**config.mk**
```make
export PLATFORM = ihp-sg13g2
export DESIGN_NAME = cluster_bbox_unit_flat
export DESIGN_NICKNAME = d
export VERILOG_FILES = /design/src/rtl/dbscan_pkg.sv /design/src/rtl/cluster_bbox_unit_if.sv /design/src/rtl/bbox_accum.sv /design/src/rtl/cluster_bbox_unit.sv /design/src/flat_wrapper.sv
export SDC_FILE = /design/constraint.sdc
export NUM_CORES = 1
export LEC_CHECK = 0
export ABC_AREA = 1
export BUFFER_PORTS_ARGS = -buffer_cell sg13g2_buf_1
export CAP_MARGIN = 25
export CORE_MARGIN = 20
export CORE_UTILIZATION = 57
export CTS_CLUSTER_SIZE = 7
export DETAILED_ROUTE_END_ITERATION = 7
export GPL_TIMING_DRIVEN = 0
export PLACE_DENSITY = 0.76
export SLEW_MARGIN = 20
export SYNTH_ARGS = -nofsm -noshare
export SYNTH_HDL_FRONTEND = slang
export SYNTH_SLANG_ARGS = --single-unit
```
**constraint.sdc**
```tcl
create_clock -name clk -period 1.6 [get_ports clk]
set_clock_uncertainty 0.15 [all_clocks]
set_input_delay 0.08 -clock clk [delete_from_list [all_inputs] [get_ports clk]]
set_output_delay 0.08 -clock clk [all_outputs]
set_load 0.05 [all_outputs]
```
**src/rtl/dbscan_pkg.sv**
```systemverilog
// Shared definitions for the DBSCAN post-processing blocks: sizes, FSM states
// and the per-cluster bounding-box record.
package dbscan_pkg;

    localparam int N_POINTS     = 9;
    localparam int ADDR_W       = 4;
    localparam int COORD_W      = 8;
    localparam int LABEL_W      = 4;
    localparam int MAX_CLUSTERS = 8;
    localparam int CNT_W        = 4;
    localparam int NOISE_LABEL  = 0;
    localparam int IDX_W        = $clog2(MAX_CLUSTERS);

    typedef enum logic [2:0] {
        IDLE,
        SCAN,
        DRAIN,
        EMIT,
        FIN
    } state_e;

    typedef struct packed {
        logic [CNT_W-1:0]   count;
        logic [COORD_W-1:0] xmin;
        logic [COORD_W-1:0] xmax;
        logic [COORD_W-1:0] ymin;
        logic [COORD_W-1:0] ymax;
        logic [COORD_W-1:0] zmin;
        logic [COORD_W-1:0] zmax;
    } bbox_t;

    // Empty entry: mins start at all-ones so the first point always replaces them
    function automatic bbox_t bbox_empty();
        bbox_t b;
        b.count = '0;
        b.xmin  = '1;
        b.xmax  = '0;
        b.ymin  = '1;
        b.ymax  = '0;
        b.zmin  = '1;
        b.zmax  = '0;
        return b;
    endfunction

endpackage

```
**src/rtl/cluster_bbox_unit_if.sv**
```systemverilog
// Point-memory read port plus the outgoing cluster-record stream.
interface cluster_bbox_unit_if;
    import dbscan_pkg::*;

    logic               rd_en;
    logic [ADDR_W-1:0]  rd_addr;
    logic [COORD_W-1:0] rd_x;
    logic [COORD_W-1:0] rd_y;
    logic [COORD_W-1:0] rd_z;
    logic [LABEL_W-1:0] rd_label;

    logic               out_valid;
    logic               out_ready;
    logic [LABEL_W-1:0] out_label;
    logic [CNT_W-1:0]   out_count;
    logic [COORD_W-1:0] out_xmin;
    logic [COORD_W-1:0] out_xmax;
    logic [COORD_W-1:0] out_ymin;
    logic [COORD_W-1:0] out_ymax;
    logic [COORD_W-1:0] out_zmin;
    logic [COORD_W-1:0] out_zmax;

    modport master (
        output rd_en, rd_addr, out_valid, out_label, out_count,
               out_xmin, out_xmax, out_ymin, out_ymax, out_zmin, out_zmax,
        input  rd_x, rd_y, rd_z, rd_label, out_ready
    );

    modport slave (
        input  rd_en, rd_addr, out_valid, out_label, out_count,
               out_xmin, out_xmax, out_ymin, out_ymax, out_zmin, out_zmax,
        output rd_x, rd_y, rd_z, rd_label, out_ready
    );

endinterface

```
**src/rtl/bbox_accum.sv**
```systemverilog
// One cluster table entry: point count and per-axis min/max, updated in a
// single cycle whenever a point carrying this entry's label arrives.
module bbox_accum
    import dbscan_pkg::*;
(
    input  logic               clk,
    input  logic               rst,
    input  logic               clr,
    input  logic               we,
    input  logic [COORD_W-1:0] x,
    input  logic [COORD_W-1:0] y,
    input  logic [COORD_W-1:0] z,
    output bbox_t              entry
);

    bbox_t entry_q;
    bbox_t entry_d;

    // Next entry value: clear on a new scan, otherwise fold in the incoming point
    always_comb begin
        entry_d = entry_q;
        if (clr) begin
            entry_d = bbox_empty();
        end else if (we) begin
            entry_d.count = entry_q.count + CNT_W'(1);
            if (x < entry_q.xmin) entry_d.xmin = x;
            if (x > entry_q.xmax) entry_d.xmax = x;
            if (y < entry_q.ymin) entry_d.ymin = y;
            if (y > entry_q.ymax) entry_d.ymax = y;
            if (z < entry_q.zmin) entry_d.zmin = z;
            if (z > entry_q.zmax) entry_d.zmax = z;
        end
    end

    // Entry register, returned to the empty state by reset
    always_ff @(posedge clk or negedge rst) begin
        if (!rst) entry_q <= bbox_empty();
        else      entry_q <= entry_d;
    end

    assign entry = entry_q;

endmodule

```
**src/rtl/cluster_bbox_unit.sv**
```systemverilog
// Scans point memory after clustering, builds a bounding box and count per
// cluster label, counts noise points, then streams one record per non-empty
// cluster in ascending label order.
module cluster_bbox_unit
    import dbscan_pkg::*;
(
    input  logic                 clk,
    input  logic                 rst,
    input  logic                 start,
    cluster_bbox_unit_if.master  bus,
    output logic                 busy,
    output logic                 done,
    output logic [CNT_W-1:0]     noise_count
);

    state_e             state_q, state_d;
    logic [ADDR_W-1:0]  addr_q, addr_d;
    logic [IDX_W-1:0]   eidx_q, eidx_d;
    logic [CNT_W-1:0]   noise_q, noise_d;
    logic               pend_q, pend_d;

    bbox_t              table_w [MAX_CLUSTERS];
    bbox_t              cur;
    logic [MAX_CLUSTERS-1:0] we;
    logic               clr;
    logic               is_noise;
    logic               emit_adv;
    logic               emit_last;

    // Decode the returning read datum and the entry currently being emitted
    always_comb begin
        clr       = (state_q == IDLE) && start;
        cur       = table_w[eidx_q];
        for (int i = 0; i < MAX_CLUSTERS; i++) begin
            we[i] = pend_q && (bus.rd_label == LABEL_W'(i + 1));
        end
        is_noise  = pend_q && ((bus.rd_label == LABEL_W'(NOISE_LABEL)) ||
                               (bus.rd_label > LABEL_W'(MAX_CLUSTERS)));
        emit_adv  = (state_q == EMIT) && ((cur.count == '0) || bus.out_ready);
        emit_last = (eidx_q == IDX_W'(MAX_CLUSTERS - 1));
    end

    genvar g;
    generate
        for (g = 0; g < MAX_CLUSTERS; g++) begin : g_entry
            bbox_accum u_entry (
                .clk   (clk),
                .rst   (rst),
                .clr   (clr),
                .we    (we[g]),
                .x     (bus.rd_x),
                .y     (bus.rd_y),
                .z     (bus.rd_z),
                .entry (table_w[g])
            );
        end
    endgenerate

    // FSM state register
    always_ff @(posedge clk or negedge rst) begin
        if (!rst) state_q <= IDLE;
        else      state_q <= state_d;
    end

    // FSM next-state logic
    always_comb begin
        state_d = state_q;
        case (state_q)
            IDLE:    if (start) state_d = SCAN;
            SCAN:    if (addr_q == ADDR_W'(N_POINTS - 1)) state_d = DRAIN;
            DRAIN:   state_d = EMIT;
            EMIT:    if (emit_adv && emit_last) state_d = FIN;
            FIN:     state_d = IDLE;
            default: state_d = IDLE;
        endcase
    end

    // Datapath next values: read address, emit index, noise counter, read-pending flag
    always_comb begin
        addr_d  = addr_q;
        eidx_d  = eidx_q;
        noise_d = noise_q;
        pend_d  = (state_q == SCAN);
        if (clr) begin
            addr_d  = '0;
            eidx_d  = '0;
            noise_d = '0;
        end else begin
            if (state_q == SCAN) addr_d = addr_q + ADDR_W'(1);
            if (is_noise) noise_d = noise_q + CNT_W'(1);
            if (emit_adv && !emit_last) eidx_d = eidx_q + IDX_W'(1);
        end
    end

    // Datapath registers
    always_ff @(posedge clk or negedge rst) begin
        if (!rst) begin
            addr_q  <= '0;
            eidx_q  <= '0;
            noise_q <= '0;
            pend_q  <= 1'b0;
        end else begin
            addr_q  <= addr_d;
            eidx_q  <= eidx_d;
            noise_q <= noise_d;
            pend_q  <= pend_d;
        end
    end

    // FSM outputs: read strobe, record stream and status
    always_comb begin
        bus.rd_en     = 1'b0;
        bus.rd_addr   = '0;
        bus.out_valid = 1'b0;
        bus.out_label = '0;
        bus.out_count = '0;
        bus.out_xmin  = '0;
        bus.out_xmax  = '0;
        bus.out_ymin  = '0;
        bus.out_ymax  = '0;
        bus.out_zmin  = '0;
        bus.out_zmax  = '0;
        busy          = (state_q == SCAN) || (state_q == DRAIN) || (state_q == EMIT);
        done          = (state_q == FIN);
        noise_count   = noise_q;
        if (state_q == SCAN) begin
            bus.rd_en   = 1'b1;
            bus.rd_addr = addr_q;
        end
        if ((state_q == EMIT) && (cur.count != '0)) begin
            bus.out_valid = 1'b1;
            bus.out_label = LABEL_W'(eidx_q) + LABEL_W'(1);
            bus.out_count = cur.count;
            bus.out_xmin  = cur.xmin;
            bus.out_xmax  = cur.xmax;
            bus.out_ymin  = cur.ymin;
            bus.out_ymax  = cur.ymax;
            bus.out_zmin  = cur.zmin;
            bus.out_zmax  = cur.zmax;
        end
    end

endmodule

```
**src/flat_wrapper.sv**
```systemverilog
// flat-port wrapper written by rule: the top's interface ports become plain ports
module cluster_bbox_unit_flat import dbscan_pkg::*;
  (clk, rst, start, busy, done, noise_count, bus_rd_en, bus_rd_addr, bus_out_valid, bus_out_label, bus_out_count, bus_out_xmin, bus_out_xmax, bus_out_ymin, bus_out_ymax, bus_out_zmin, bus_out_zmax, bus_rd_x, bus_rd_y, bus_rd_z, bus_rd_label, bus_out_ready);
  cluster_bbox_unit_if bus_i ();
  input  logic clk;
  input  logic rst;
  input  logic start;
  output logic busy;
  output logic done;
  output logic [CNT_W-1:0] noise_count;
  output wire logic [$bits(bus_i.rd_en)-1:0] bus_rd_en;
  output wire logic [$bits(bus_i.rd_addr)-1:0] bus_rd_addr;
  output wire logic [$bits(bus_i.out_valid)-1:0] bus_out_valid;
  output wire logic [$bits(bus_i.out_label)-1:0] bus_out_label;
  output wire logic [$bits(bus_i.out_count)-1:0] bus_out_count;
  output wire logic [$bits(bus_i.out_xmin)-1:0] bus_out_xmin;
  output wire logic [$bits(bus_i.out_xmax)-1:0] bus_out_xmax;
  output wire logic [$bits(bus_i.out_ymin)-1:0] bus_out_ymin;
  output wire logic [$bits(bus_i.out_ymax)-1:0] bus_out_ymax;
  output wire logic [$bits(bus_i.out_zmin)-1:0] bus_out_zmin;
  output wire logic [$bits(bus_i.out_zmax)-1:0] bus_out_zmax;
  input wire logic [$bits(bus_i.rd_x)-1:0] bus_rd_x;
  input wire logic [$bits(bus_i.rd_y)-1:0] bus_rd_y;
  input wire logic [$bits(bus_i.rd_z)-1:0] bus_rd_z;
  input wire logic [$bits(bus_i.rd_label)-1:0] bus_rd_label;
  input wire logic [$bits(bus_i.out_ready)-1:0] bus_out_ready;
  assign bus_rd_en = bus_i.rd_en;
  assign bus_rd_addr = bus_i.rd_addr;
  assign bus_out_valid = bus_i.out_valid;
  assign bus_out_label = bus_i.out_label;
  assign bus_out_count = bus_i.out_count;
  assign bus_out_xmin = bus_i.out_xmin;
  assign bus_out_xmax = bus_i.out_xmax;
  assign bus_out_ymin = bus_i.out_ymin;
  assign bus_out_ymax = bus_i.out_ymax;
  assign bus_out_zmin = bus_i.out_zmin;
  assign bus_out_zmax = bus_i.out_zmax;
  assign bus_i.rd_x = bus_rd_x;
  assign bus_i.rd_y = bus_rd_y;
  assign bus_i.rd_z = bus_rd_z;
  assign bus_i.rd_label = bus_rd_label;
  assign bus_i.out_ready = bus_out_ready;
  cluster_bbox_unit u_core (.clk(clk), .rst(rst), .start(start), .bus(bus_i), .busy(busy), .done(done), .noise_count(noise_count));
endmodule
```
# Word-level counts from Yosys, hierarchy flattened
# Cells that the tools add are included.
dict set report classes {
  n_reduce_logical 131
  bitwise_logic 1
  n_lt_le_gt_ge 50
  n_eq_ne 17
  muxes 88
  n_addsub 12
}
# op count
set ops {}
lappend ops {{two-way mux 52 bit} 18}
lappend ops {{two-way mux 8 bit} 54}
lappend ops {{> comparator 8 bit} 24}
lappend ops {{less-than comparator 8 bit} 24}
lappend ops {{binary-select mux 52 bit (select 3 bit)} 1}
lappend ops {{nonzero test 2 bit} 59}
lappend ops {{AND reduction 2 bit} 48}
lappend ops {{adder 4 x 1 -> 4 bit (second input constant)} 10}
lappend ops {{two-way mux 4 bit} 7}
lappend ops {{equality test 4 x 3 -> 1 bit (second input constant)} 4}
lappend ops {{two-way mux 3 bit} 5}
lappend ops {{logical AND 1 bit} 14}
lappend ops {{case mux 3 bit (4 select lines)} 1}
lappend ops {{equality test 4 x 2 -> 1 bit (second input constant)} 2}
lappend ops {{equality test 4 bit (second input constant)} 2}
lappend ops {{logical NOT 4 bit} 2}
lappend ops {{equality test 3 x 2 -> 1 bit (second input constant)} 2}
lappend ops {{equality test 3 bit (second input constant)} 2}
lappend ops {{inequality test 2 bit (second input constant)} 3}
lappend ops {{adder 3 x 1 -> 4 bit (second input constant)} 1}
lappend ops {{equality test 4 x 1 -> 1 bit (second input constant)} 1}
lappend ops {{greater-or-equal comparator 4 bit (second input constant)} 1}
lappend ops {{> comparator 4 bit (second input constant)} 1}
lappend ops {{logical OR 1 bit} 4}
lappend ops {{other kinds (8)} 9}
dict set report totals {
  wordCells 360
  output_inout_bits 68
  ff_bits 431
}

# Longest topological paths before layout
# Gate-level depths: netlist of the first run.
dict set report depth {
  ltp_word 10
  mapped_depth 18
  depth_no_buf 14
}

# Hierarchy
# From an unflattened synthesis of the first run, not the netlist that was laid out.
dict set report unflattened {
  cells_unflattened 4671
  hier_area_um2 55883.0
}
# module seq_area_each_um2 instances cells_each area_each_um2
set modules_own_cells {}
lappend modules_own_cells {bbox_accum 2547.4 8 480 5921.9}
lappend modules_own_cells {cluster_bbox_unit 734.8 1 831 8508.1}

# Worst setup path before layout of the first run
# Ideal clock, no wire load.
dict set report synth_path {
  path_kind {register to output}
  from {register u_core.eidx_q[1]}
  to {output bus_out_label[3]}
  t_required_ns 1.370
  arrival_ns 1.477
  stages_incl_launch_ff 15
  path_buffers 4
  path_slack_ns -0.107
  path_cell_list {dfrbpq_1 buf_16 inv_8 nor2_2 buf_8 nand2_2 nand3_1 nor2_2 nor2_2 nor2_2 nand2_2 nand2_2 buf_8 buf_4 nor3_1}
}
dict set report synth_between {
  elab_chain_len 7
  elab_cells_between_ends 8
}
# element line_no
set synth_lines {}
lappend synth_lines {{start, declared} cluster_bbox_unit.sv:18} ;# logic [IDX_W-1:0] eidx_q, eidx_d;
lappend synth_lines {{start signal, assigned} cluster_bbox_unit.sv:104} ;# eidx_q <= eidx_d;
lappend synth_lines {{NOT 3 -> 4 bit (not written as such)} cluster_bbox_unit.sv:33} ;# cur = table_w[eidx_q];
lappend synth_lines {{binary-select mux 52 bit (select 3 bit)} cluster_bbox_unit.sv:33}
lappend synth_lines {{two-way mux 52 bit (not written as such) (2 in a row)} cluster_bbox_unit.sv:33}
lappend synth_lines {{nonzero test 4 bit} cluster_bbox_unit.sv:130} ;# if ((state_q == EMIT) && (cur.count != '0)) begin
lappend synth_lines {{logical AND 1 bit} cluster_bbox_unit.sv:130}
lappend synth_lines {{two-way mux 4 bit *} cluster_bbox_unit.sv:130}
lappend synth_lines {{end, declared} flat_wrapper.sv:14} ;# output wire logic [$bits(bus_i.out_label)-1:0] bus_out_label;
# Every way passes the cells marked *; elsewhere a longest branch is shown, timed or not. The select of a mux whose other input is x is not followed.

# Final worst setup path of the first run
dict set report layout_path {
  from {register u_core.eidx_q[1]}
  to {output bus_out_zmax[5]}
}
dict set report layout_between {
  elab_chain_len 7
}
# element line_no
set layout_lines {}
lappend layout_lines {{NOT 3 -> 4 bit (not written as such) *} cluster_bbox_unit.sv:33}
lappend layout_lines {{binary-select mux 52 bit (select 3 bit) *} cluster_bbox_unit.sv:33}
lappend layout_lines {{two-way mux 52 bit (not written as such) * (2 in a row)} cluster_bbox_unit.sv:33}
lappend layout_lines {{nonzero test 4 bit} cluster_bbox_unit.sv:130}
lappend layout_lines {{logical AND 1 bit} cluster_bbox_unit.sv:130}
lappend layout_lines {{two-way mux 8 bit *} cluster_bbox_unit.sv:130}
lappend layout_lines {{end, declared} flat_wrapper.sv:21} ;# output wire logic [$bits(bus_i.out_zmax)-1:0] bus_out_zmax;
# Marks and branches as above.

==> impl_metrics.tcl, run 1 <==
set metrics [dict create \
    comb_power_share 0.442 \
    design_area_sq_mm 0.0742 \
    irDropWorstVdd_uv 35000 \
    worst_slew_pin_slew_ps 431 \
    fillers 4091 \
    grt_max_degree 17 \
    synth.top_cell.area_share 0.369 \
    fp.dieW_um 357 \
    worst_slack_ps -987 \
    synth_top_flop_cell "dfrbpq_1" \
    p_leak_nw 2340 \
    slew_headroom 0.828 \
    hold_path_end "u_core.g_entry[6].u_entry.entry[33]" \
    clk_pin_slew_ps 30 \
    hold_path_class "in -> reg" \
    post_route_cells_drive_above_1_share 0.250 \
    cts_tree "built" \
    die_area_sq_mm 0.127 \
    reg2reg_depth 27 \
    syn_to_final_growth_pct 29.6 \
    postRouteAntennaNets 0 \
    finalCritPeriodShare 1.62 \
    cellPowerDensity_mw_per_mm2 781 \
    coreArea_sq_mm 0.0992 \
    wirelength_um 226000 \
    cts_buffers 79 \
    antenna_found_initial 0 \
    crit_required_ps 1370 \
    drv_slew 0 \
    wire_per_inst_um 43.5 \
    p_clk_frac 0.196 \
    syn_area_per_cell_sq_um 12.7 \
    p_seq_frac 0.362 \
    r2r-start "u_core.state_q[0]" \
    tap-cell-count 0 \
    via_per_inst 7.55 \
    synth_cell_type_count 33 \
    gp_congestion 0.565 \
    timing.hold.ws_ps 80.3 \
    die_h_um 357 \
    switching_share 0.344 \
    placed_cell_area_sq_mm 0.0603 \
    synth_area_sq_mm 0.0572 \
    nets 5222 \
    min_period_ps 2590 \
    ys_warn_count 1 \
    ys_seq_area_frac 0.369 \
    crit_fanout 4 \
    r2r-end "u_core.state_q[0]" \
    dp_hpwl_um 152000 \
    whs_path_depth 8 \
    finalHoldViolations 0 \
    startpoint "u_core.eidx_q[1]" \
    grt_pass1_vias 33200 \
    drt_iter0_drc 5925 \
    cts_htree_levels 4 \
    overflow 0 \
    ctsLongestPathBuffers 3 \
    startpoint_type "register" \
    cts.sinks 431 \
    yosys.area.top_type "dfrbpq_1" \
    worstSetupPathType "reg -> out" \
    rows 83 \
    worstPathArrival_ps 2360 \
    violations "fanout limit, setup timing" \
    netlist_instances 4490 \
    setup_viol 489 \
    switching_power_mw 19.9 \
    firstDrtPassIters 8 \
    grt_pass1_wl_um 288000 \
    cap_violations 0 \
    rsz0062_at_grt "yes" \
    r2r_slack_ps -780 \
    synthTopCellsByCount "nand2_1, nand3_1, inv_1" \
    port_buffers 75 \
    initial_core_util 0.577 \
    drv_fanout 1 \
    vias 39200 \
    p_total_mw 57.9 \
    end_kind "output port" \
    io-pin-count 100 \
    p_int_mw 38.0 \
    min_from "bus_rd_x[7]" \
    syn_nets 4522 \
    cts_root_buf "buf_16" \
    synth_most_common_cell "nand2_1" \
    synth_area_leaders "dfrbpq_1, nand2_1, nand3_1, buf_8, inv_1" \
    drc 0 \
    worstSkewPairLatency_ps 350 \
    track_usage 0.208 \
    antenna_cells 0 \
    fmax_ghz 0.387 \
    synth-seq-cells 431 \
    status "complete, but fails checks" \
]
[worst max-delay path by stage]
| stage | endpoint | slack (ps) | cells past startpoint |
|---|---|---|---|
| finish | bus_out_zmax[5] | -990 | 19 |
| CTS | bus_out_ymin[6] | -720 | 21 |
| global route | bus_out_ymax[5] | -1050 | 21 |
| floorplan | bus_out_zmax[5] | -6 | 14 |
| global placement | u_core.g_entry[6].u_entry.entry[41] | -9540 | 1 |
| detailed placement | bus_out_ymin[6] | -1590 | 21 |
[what timing repair did]
item,in CTS,in global routing
gates cloned,0,0
hold buffers,8,0
setup endpoints to repair,487,497
pin swaps,69,213
endpoints found under the hold margin,9,0
resized for setup,799,635
setup buffers,138,126
[cells in the final DEF (no fill, tap or decap), drive strengths merged]
master          n
xnor2          12
dlygate4sd3     8
a22oi         154
nand2b         50
buf          1086
nand2        1314
nand4          18
o21ai         233
and3           39
a21o            5
nor2b          53
nor3           76
xor2            2
dfrbpq        431
a221oi         18
nor4            9
inv           491
and2            7
nand3b          9
nand3         643
nor2          294
a21oi         242
[worst max-delay path, cell delays in order (launching register included)]
cell and delay [ps]:
dfrbpq_2 210, buf_16 90, inv_16 30, buf_16 70, nor2_2 100, buf_2 130
buf_1 90, nand2_1 80, nand3_1 90, nor2b_2 60, nor2_2 70, nor2_2 50
nand2_2 40, nand2_2 110, buf_16 120, buf_8 80, buf_16 80, buf_16 80
a221oi_1 200, buf_4 220
[cells by family (layout without fill, tap and decap cells)]
| logic type | after synthesis | count (layout) | synth area share |
|---|---|---|---|
| xor+xnor | 14 | 14 | 0.00355 |
| simple gates | 2512 | 2512 | 0.361 |
| buf+inv | 881 | 1585 | 0.156 |
| compound gates | 652 | 652 | 0.110 |
| flops | 431 | 431 | 0.369 |
[power by group through the flow]
stage,Combinational (mW),Sequential [mW],Clock (mW)
floorplan,10.7,20.1,0
global placement,14.9,21.2,0
detailed placement,16.3,20.7,0
CTS,20.4,20.6,11.1
global route,26.4,21.1,11.6
finish,25.6,20.9,11.4
[area by class of cell]
type | instances | area (sq um) | area share
multi-input cells | 3178 | 28500 | 0.384
repair buffers | 652 | 10500 | 0.141
plain buffers | 357 | 7310 | 0.0986
clock buffers | 85 | 3720 | 0.0501
inverters | 491 | 3020 | 0.0407
flip-flops and latches | 431 | 21100 | 0.285
[flip-flops by register name, indices dropped and copies added (netlist names)]
name and cells:
u_core.pend_q 1, u_core.state_q 3, u_core.eidx_q 3, u_core.addr_q 4
u_core.noise_count 4, u_core.g_entry.u_entry.entry 416
[metrics by stage]
stage	TNS, ps	instances	utilization	setup WS [ps]
6_report	-148480	5194	0.747	-987
5_1_grt	-185380	5194	0.747	-1050
4_1_cts	-112640	5132	0.704	-724
3_5_place_dp	-481280	4911	0.608	-1590
3_3_place_gp	-4011820	4565	0.583	-9540
2_1_floorplan	-5.79	4490	-	-5.79
[layer usage]
layer	wire length, um	GRT usage
Metal3	89500	0.326
Metal4	44200	0.0648
Metal2	82000	0.445
Metal5	10300	0.0137
(Power assumes the default switching activity.)
==> inputs of run 2 (changes only) <==
CAP_MARGIN = 20   (was 25)
CORE_UTILIZATION = 64   (was 57)
PLACE_DENSITY = 0.84   (was 0.76)
==> impl_metrics.tcl, run 2 (same netlist as run 1, synthesis figures left out) <==
set metrics [dict create \
    antenna_cells 0 \
    crit_fanout 8 \
    slew_headroom 0.819 \
    finalSetupTns_ps -173500 \
    stdcell_count 5136 \
    crit_top_cell "buf_16" \
    end_kind "output port" \
    critPathSlowestCell "dfrbpq_2" \
    fp.dieW_um 339 \
    worst_slew_pin_slew_ps 454 \
    setup_viol 491 \
    grt_max_degree 17 \
    whs_path_depth 8 \
    die_area_sq_mm 0.115 \
    placed_cell_area_sq_mm 0.0603 \
    design_area_sq_mm 0.0715 \
    cts_htree_levels 4 \
    min_from "bus_rd_x[7]" \
    cp_cell_sequence "buf_16 -> buf_16 -> buf_16 -> nand3_1 -> nand3_1 -> nor2_2 -> nor2_2 -> nor2_2 -> nand2_2 -> nand2_2 -> buf_8 -> inv_8 -> buf_16 -> buf_16 -> buf_16 -> buf_16 -> and3_2 -> buf_8" \
    vias 40900 \
    coreArea_sq_mm 0.0880 \
    violations "DRC, fanout limit, setup timing" \
    wire_per_inst_um 44.6 \
    antenna_found_initial 0 \
    irDropWorstVdd_uv 78700 \
    r2r-start "u_core.state_q[0]" \
    dp_hpwl_um 147000 \
    hold_path_class "in -> reg" \
    die_h_um 339 \
    detailedPlace.worstSlack_ps -1630 \
    via_per_inst 7.96 \
    cellPowerDensity_mw_per_mm2 774 \
    r2r_slack_ps -430 \
    reg2reg_depth 18 \
    cap_violations 0 \
    worst_slack_ps -967 \
    drc 12 \
    initial_core_util 0.650 \
    grt_pass1_wl_um 289000 \
    mostFrequentLayoutCells "nand2_1, nand3_1, inv_1" \
    overflow 0 \
    postRouteAntennaNets 0 \
    fillers 3098 \
    drv_fanout 1 \
    cts_buffers 79 \
    nets 5164 \
    worstSetupPathType "reg -> out" \
    rsz0062_at_grt "yes" \
    wl_metal3_um 84500 \
    cpLargestDelayFamily "simple AND/OR/NAND/NOR gates" \
    drv_slew 0 \
    track_usage 0.228 \
    fmax_ghz 0.389 \
    grt_pass1_vias 33800 \
    status "complete, but fails checks" \
    drt-metal2-wl_um 78500 \
    highest_layer "Metal5" \
    cp_num_buf_inv 10 \
    final_core_util 0.812 \
    p_leak_nw 1790 \
    hold_path_end "u_core.g_entry[6].u_entry.entry[32]" \
    worstSkewPairLatency_ps 440 \
    timing.hold.ws_ps 16.9 \
    r2r-end "u_core.g_entry[2].u_entry.entry[6]" \
    finalHoldViolations 0 \
    clk_pin_slew_ps 30 \
    firstDrtPassIters 8 \
    cts_tree "built" \
    drt_iter0_drc 6911 \
    post_route_cells_drive_above_1_share 0.205 \
    port_buffers 75 \
    layout_commonest_cell "nand2_1" \
    ctsLongestPathBuffers 3 \
    cts.sinks 431 \
    cts_root_buf "buf_16" \
    p_total_mw 55.3 \
    io-pin-count 100 \
    rows 78 \
    gp_congestion 0.615 \
    critical-path-max-stage-delay_ps 220 \
    largest_register_ffs 416 \
    worstPathArrival_ps 2340 \
    dr_wl_metal4_um 52700 \
    min_period_ps 2570 \
    wirelength_um 229000 \
    dp_cells 4911 \
    finalCritPeriodShare 1.60 \
    startpoint_type "register" \
    syn_to_final_growth_pct 24.9 \
    tap-cell-count 0 \
    crit_required_ps 1370 \
]
## run 2: changes by cell type in the layout (fill, tap and decap cells not counted), sizes merged
| cell | before | now |
|---|---|---|
| buf | 1086 | 1030 |
| dlygate4sd3 | 8 | 6 |
## run 2: layer usage
metal / up-vias / track usage
Metal5: - / 0.0230
Metal4: 1376 / 0.0925
Metal3: 5509 / 0.332
Metal2: 17900 / 0.485
Metal1: 16200 / -
## run 2: worst max-delay path by stage
stage / from / to / slack [ps] / depth (start not counted)
final: u_core.eidx_q[0] / bus_out_ymin[0] / -970 / 18
after global placement: rst / u_core.g_entry[7].u_entry.entry[44] / -9340 / 1
after floorplan: u_core.eidx_q[1] / bus_out_zmax[5] / -6 / 14
after CTS: u_core.eidx_q[0] / bus_out_ymin[4] / -630 / 19
after global routing: u_core.eidx_q[0] / bus_out_ymin[0] / -960 / 18
after detailed placement: u_core.eidx_q[0] / bus_out_ymin[4] / -1630 / 21
## run 2: area by class of cell
type | count | area [sq um] | share of cell area
multi-input cells | 3178 | 27700 | 0.387
repair buffers | 579 | 8590 | 0.120
inverters | 491 | 3040 | 0.0426
clock buffers | 85 | 3720 | 0.0521
plain buffers | 372 | 7300 | 0.102
flip-flops and latches | 431 | 21100 | 0.296
## run 2: power by group
part | switching, mW | internal [mW] | total, mW
registers | 1.87 | 19.0 | 20.9
logic | 13.4 | 9.63 | 23.1
clock network | 3.97 | 7.44 | 11.4
## run 2: tightest hold or removal path: stages
cell and delay, ps:
buf_16 50, nor2_1 40, a21oi_1 50, nor2_1 40
nand2_1 50, buf_8 70, nand3_1 70, nand2_1 40
## run 2: timing repair
item | in CTS | in global routing
pin swaps | 42 | 98
hold buffers | 5 | 1
endpoints found under the hold margin | 8 | 1
setup endpoints to repair | 511 | 481
setup buffers | 102 | 85
resized for setup | 736 | 317
==> inputs of run 3 (changes only) <==
MAX_ROUTING_LAYER = Metal4   (was not set)
clock period = 2.5 ns   (was 1.6 ns; I/O delays follow)
==> impl_metrics.tcl, run 3 (same netlist as run 1, synthesis figures left out) <==
set metrics [dict create \
    r2r-end "u_core.g_entry[5].u_entry.entry[19]" \
    wirelength_um 194000 \
    syn_to_final_growth_pct 14.0 \
    cp_num_buf_inv 10 \
    grt_max_degree 17 \
    antenna_found_initial 0 \
    initial_core_util 0.650 \
    postRouteAntennaNets 0 \
    r2r_slack_ps 30 \
    end_kind "output port" \
    post_route_cells_drive_above_1_share 0.137 \
    finalSetupTns_ps -71.8 \
    hold_path_class "in -> reg" \
    cts_root_buf "buf_16" \
    startpoint "u_core.eidx_q[1]" \
    via_per_inst 7.24 \
    critical-path-max-stage-delay_ps 200 \
    overflow 0 \
    highest_layer "Metal4" \
    cts_buffers 79 \
    cts.sinks 431 \
    worst_slew_pin_slew_ps 607 \
    dp_hpwl_um 148000 \
    grt_pass1_vias 32200 \
    drv_fanout 1 \
    worst_slack_ps -56.3 \
    crit_fanout 8 \
    reg2reg_depth 15 \
    fp.dieW_um 339 \
    irDropWorstVdd_uv 20000 \
    dr_wl_metal4_um 33900 \
    p_leak_nw 1890 \
    drt-metal2-wl_um 69300 \
    min_from "bus_rd_label[3]" \
    worstSetupPathType "reg -> out" \
    cap_violations 0 \
    layout_commonest_cell "nand2_1" \
    gp_congestion 0.719 \
    coreArea_sq_mm 0.0880 \
    critPathSlowestCell "dfrbpq_2" \
    cts_tree "built" \
    ctsLongestPathBuffers 3 \
    hold_path_end "u_core.noise_count[0]" \
    io-pin-count 100 \
    wl_metal3_um 90400 \
    clk_pin_slew_ps 20 \
    grt_pass1_wl_um 271000 \
    rows 78 \
    nets 5051 \
    r2r-start "u_core.state_q[2]" \
    startpoint_type "register" \
    rsz0062_at_grt "yes" \
    die_area_sq_mm 0.115 \
    whs_path_depth 5 \
    die_h_um 339 \
    setup_viol 4 \
    worstPathArrival_ps 2280 \
    drt_iter0_drc 5234 \
    finalCritPeriodShare 1.02 \
    min_period_ps 2560 \
    drc 11 \
    finalHoldViolations 0 \
    fmax_ghz 0.391 \
    slew_headroom 0.758 \
    largest_register_ffs 416 \
    cp_cell_sequence "buf_16 -> inv_16 -> buf_16 -> nor2_2 -> buf_8 -> buf_16 -> buf_2 -> buf_4 -> buf_2 -> buf_4 -> nand2_1 -> nand3_1 -> and3_1 -> buf_2" \
    violations "DRC, fanout limit, setup timing" \
    antenna_cells 0 \
    cpLargestDelayFamily "buffers and inverters" \
    tap-cell-count 0 \
    vias 36400 \
    cts_htree_levels 4 \
    drv_slew 0 \
    firstDrtPassIters 8 \
    mostFrequentLayoutCells "nand2_1, nand3_1, inv_1" \
    port_buffers 75 \
    cellPowerDensity_mw_per_mm2 486 \
    crit_required_ps 2230 \
    detailedPlace.worstSlack_ps -803 \
    worstSkewPairLatency_ps 410 \
    wire_per_inst_um 38.6 \
    status "complete, but fails checks" \
    track_usage 0.292 \
]
-- run 3: changes by cell type in the layout (fill, tap and decap cells not counted), sizes merged --
cell / delta
dlygate4sd3: -3
buf: -113
-- run 3: metal layers --
layer,up-vias,GRT usage
Metal2,16500,0.463
Metal3,3950,0.358
Metal4,0,0.0381
Metal5,-,-
Metal1,15900,-
-- run 3: worst max path at each step --
| stage | end | slack [ps] | cells past startpoint |
|---|---|---|---|
| after floorplan | bus_out_label[3] | 750 | 14 |
| after global placement | u_core.g_entry[0].u_entry.entry[2] | -8350 | 1 |
| after detailed placement | bus_out_ymin[6] | -800 | 21 |
| after CTS | bus_out_zmax[5] | 1 | 13 |
| after global routing | bus_out_zmax[5] | -30 | 13 |
| final | bus_out_zmax[7] | -60 | 14 |
-- run 3: worst register-to-register path, stage by stage (launching register included) --
cell      delay [ps]
dfrbpq_1         170
buf_4            110
nor2_2            50
inv_2             50
nor3_2            50
buf_8             90
buf_4            120
inv_4            100
buf_8             90
buf_2            200
buf_2            210
buf_2            240
buf_2            200
buf_1            290
nand3_1          170
nand2_1           50
-- run 3: power breakdown --
group          internal [mW]  switching (mW)
Combinational           3.97            7.47
Sequential              12.1            1.06
Clock                   4.73            2.33
-- run 3: repair_timing --
item                                    in CTS  in global routing
endpoints found under the setup margin     293                163
hold buffers                                 3                  0
setup buffers                                9                 18
endpoints found under the hold margin        5                  0
resized for setup                          176                 68
pin swaps                                   10                 12
-- run 3: layout make-up --
cell class	instances	area [sq um]
clock buffers	82	3700
fillers	4103	22800
repair buffers	448	4170
multi-input cells	3178	27200
inverters	491	2990
flip-flops and latches	431	21100
plain buffers	390	6040
-- run 3: stage by stage --
step / cell area [sq um] / power [mW] / utilization / hold WS, ps / cells
floorplan: 57200 / 19.7 / - / 72.0 / 4490
global placement: 57800 / 23.0 / 0.656 / 125 / 4565
detailed placement: 60300 / 23.6 / 0.685 / 127 / 4910
CTS: 64700 / 30.9 / 0.735 / 7.09 / 5003
global route: 65200 / 32.6 / 0.741 / 25.6 / 5020
finish: 65200 / 31.7 / 0.741 / 23.8 / 5020
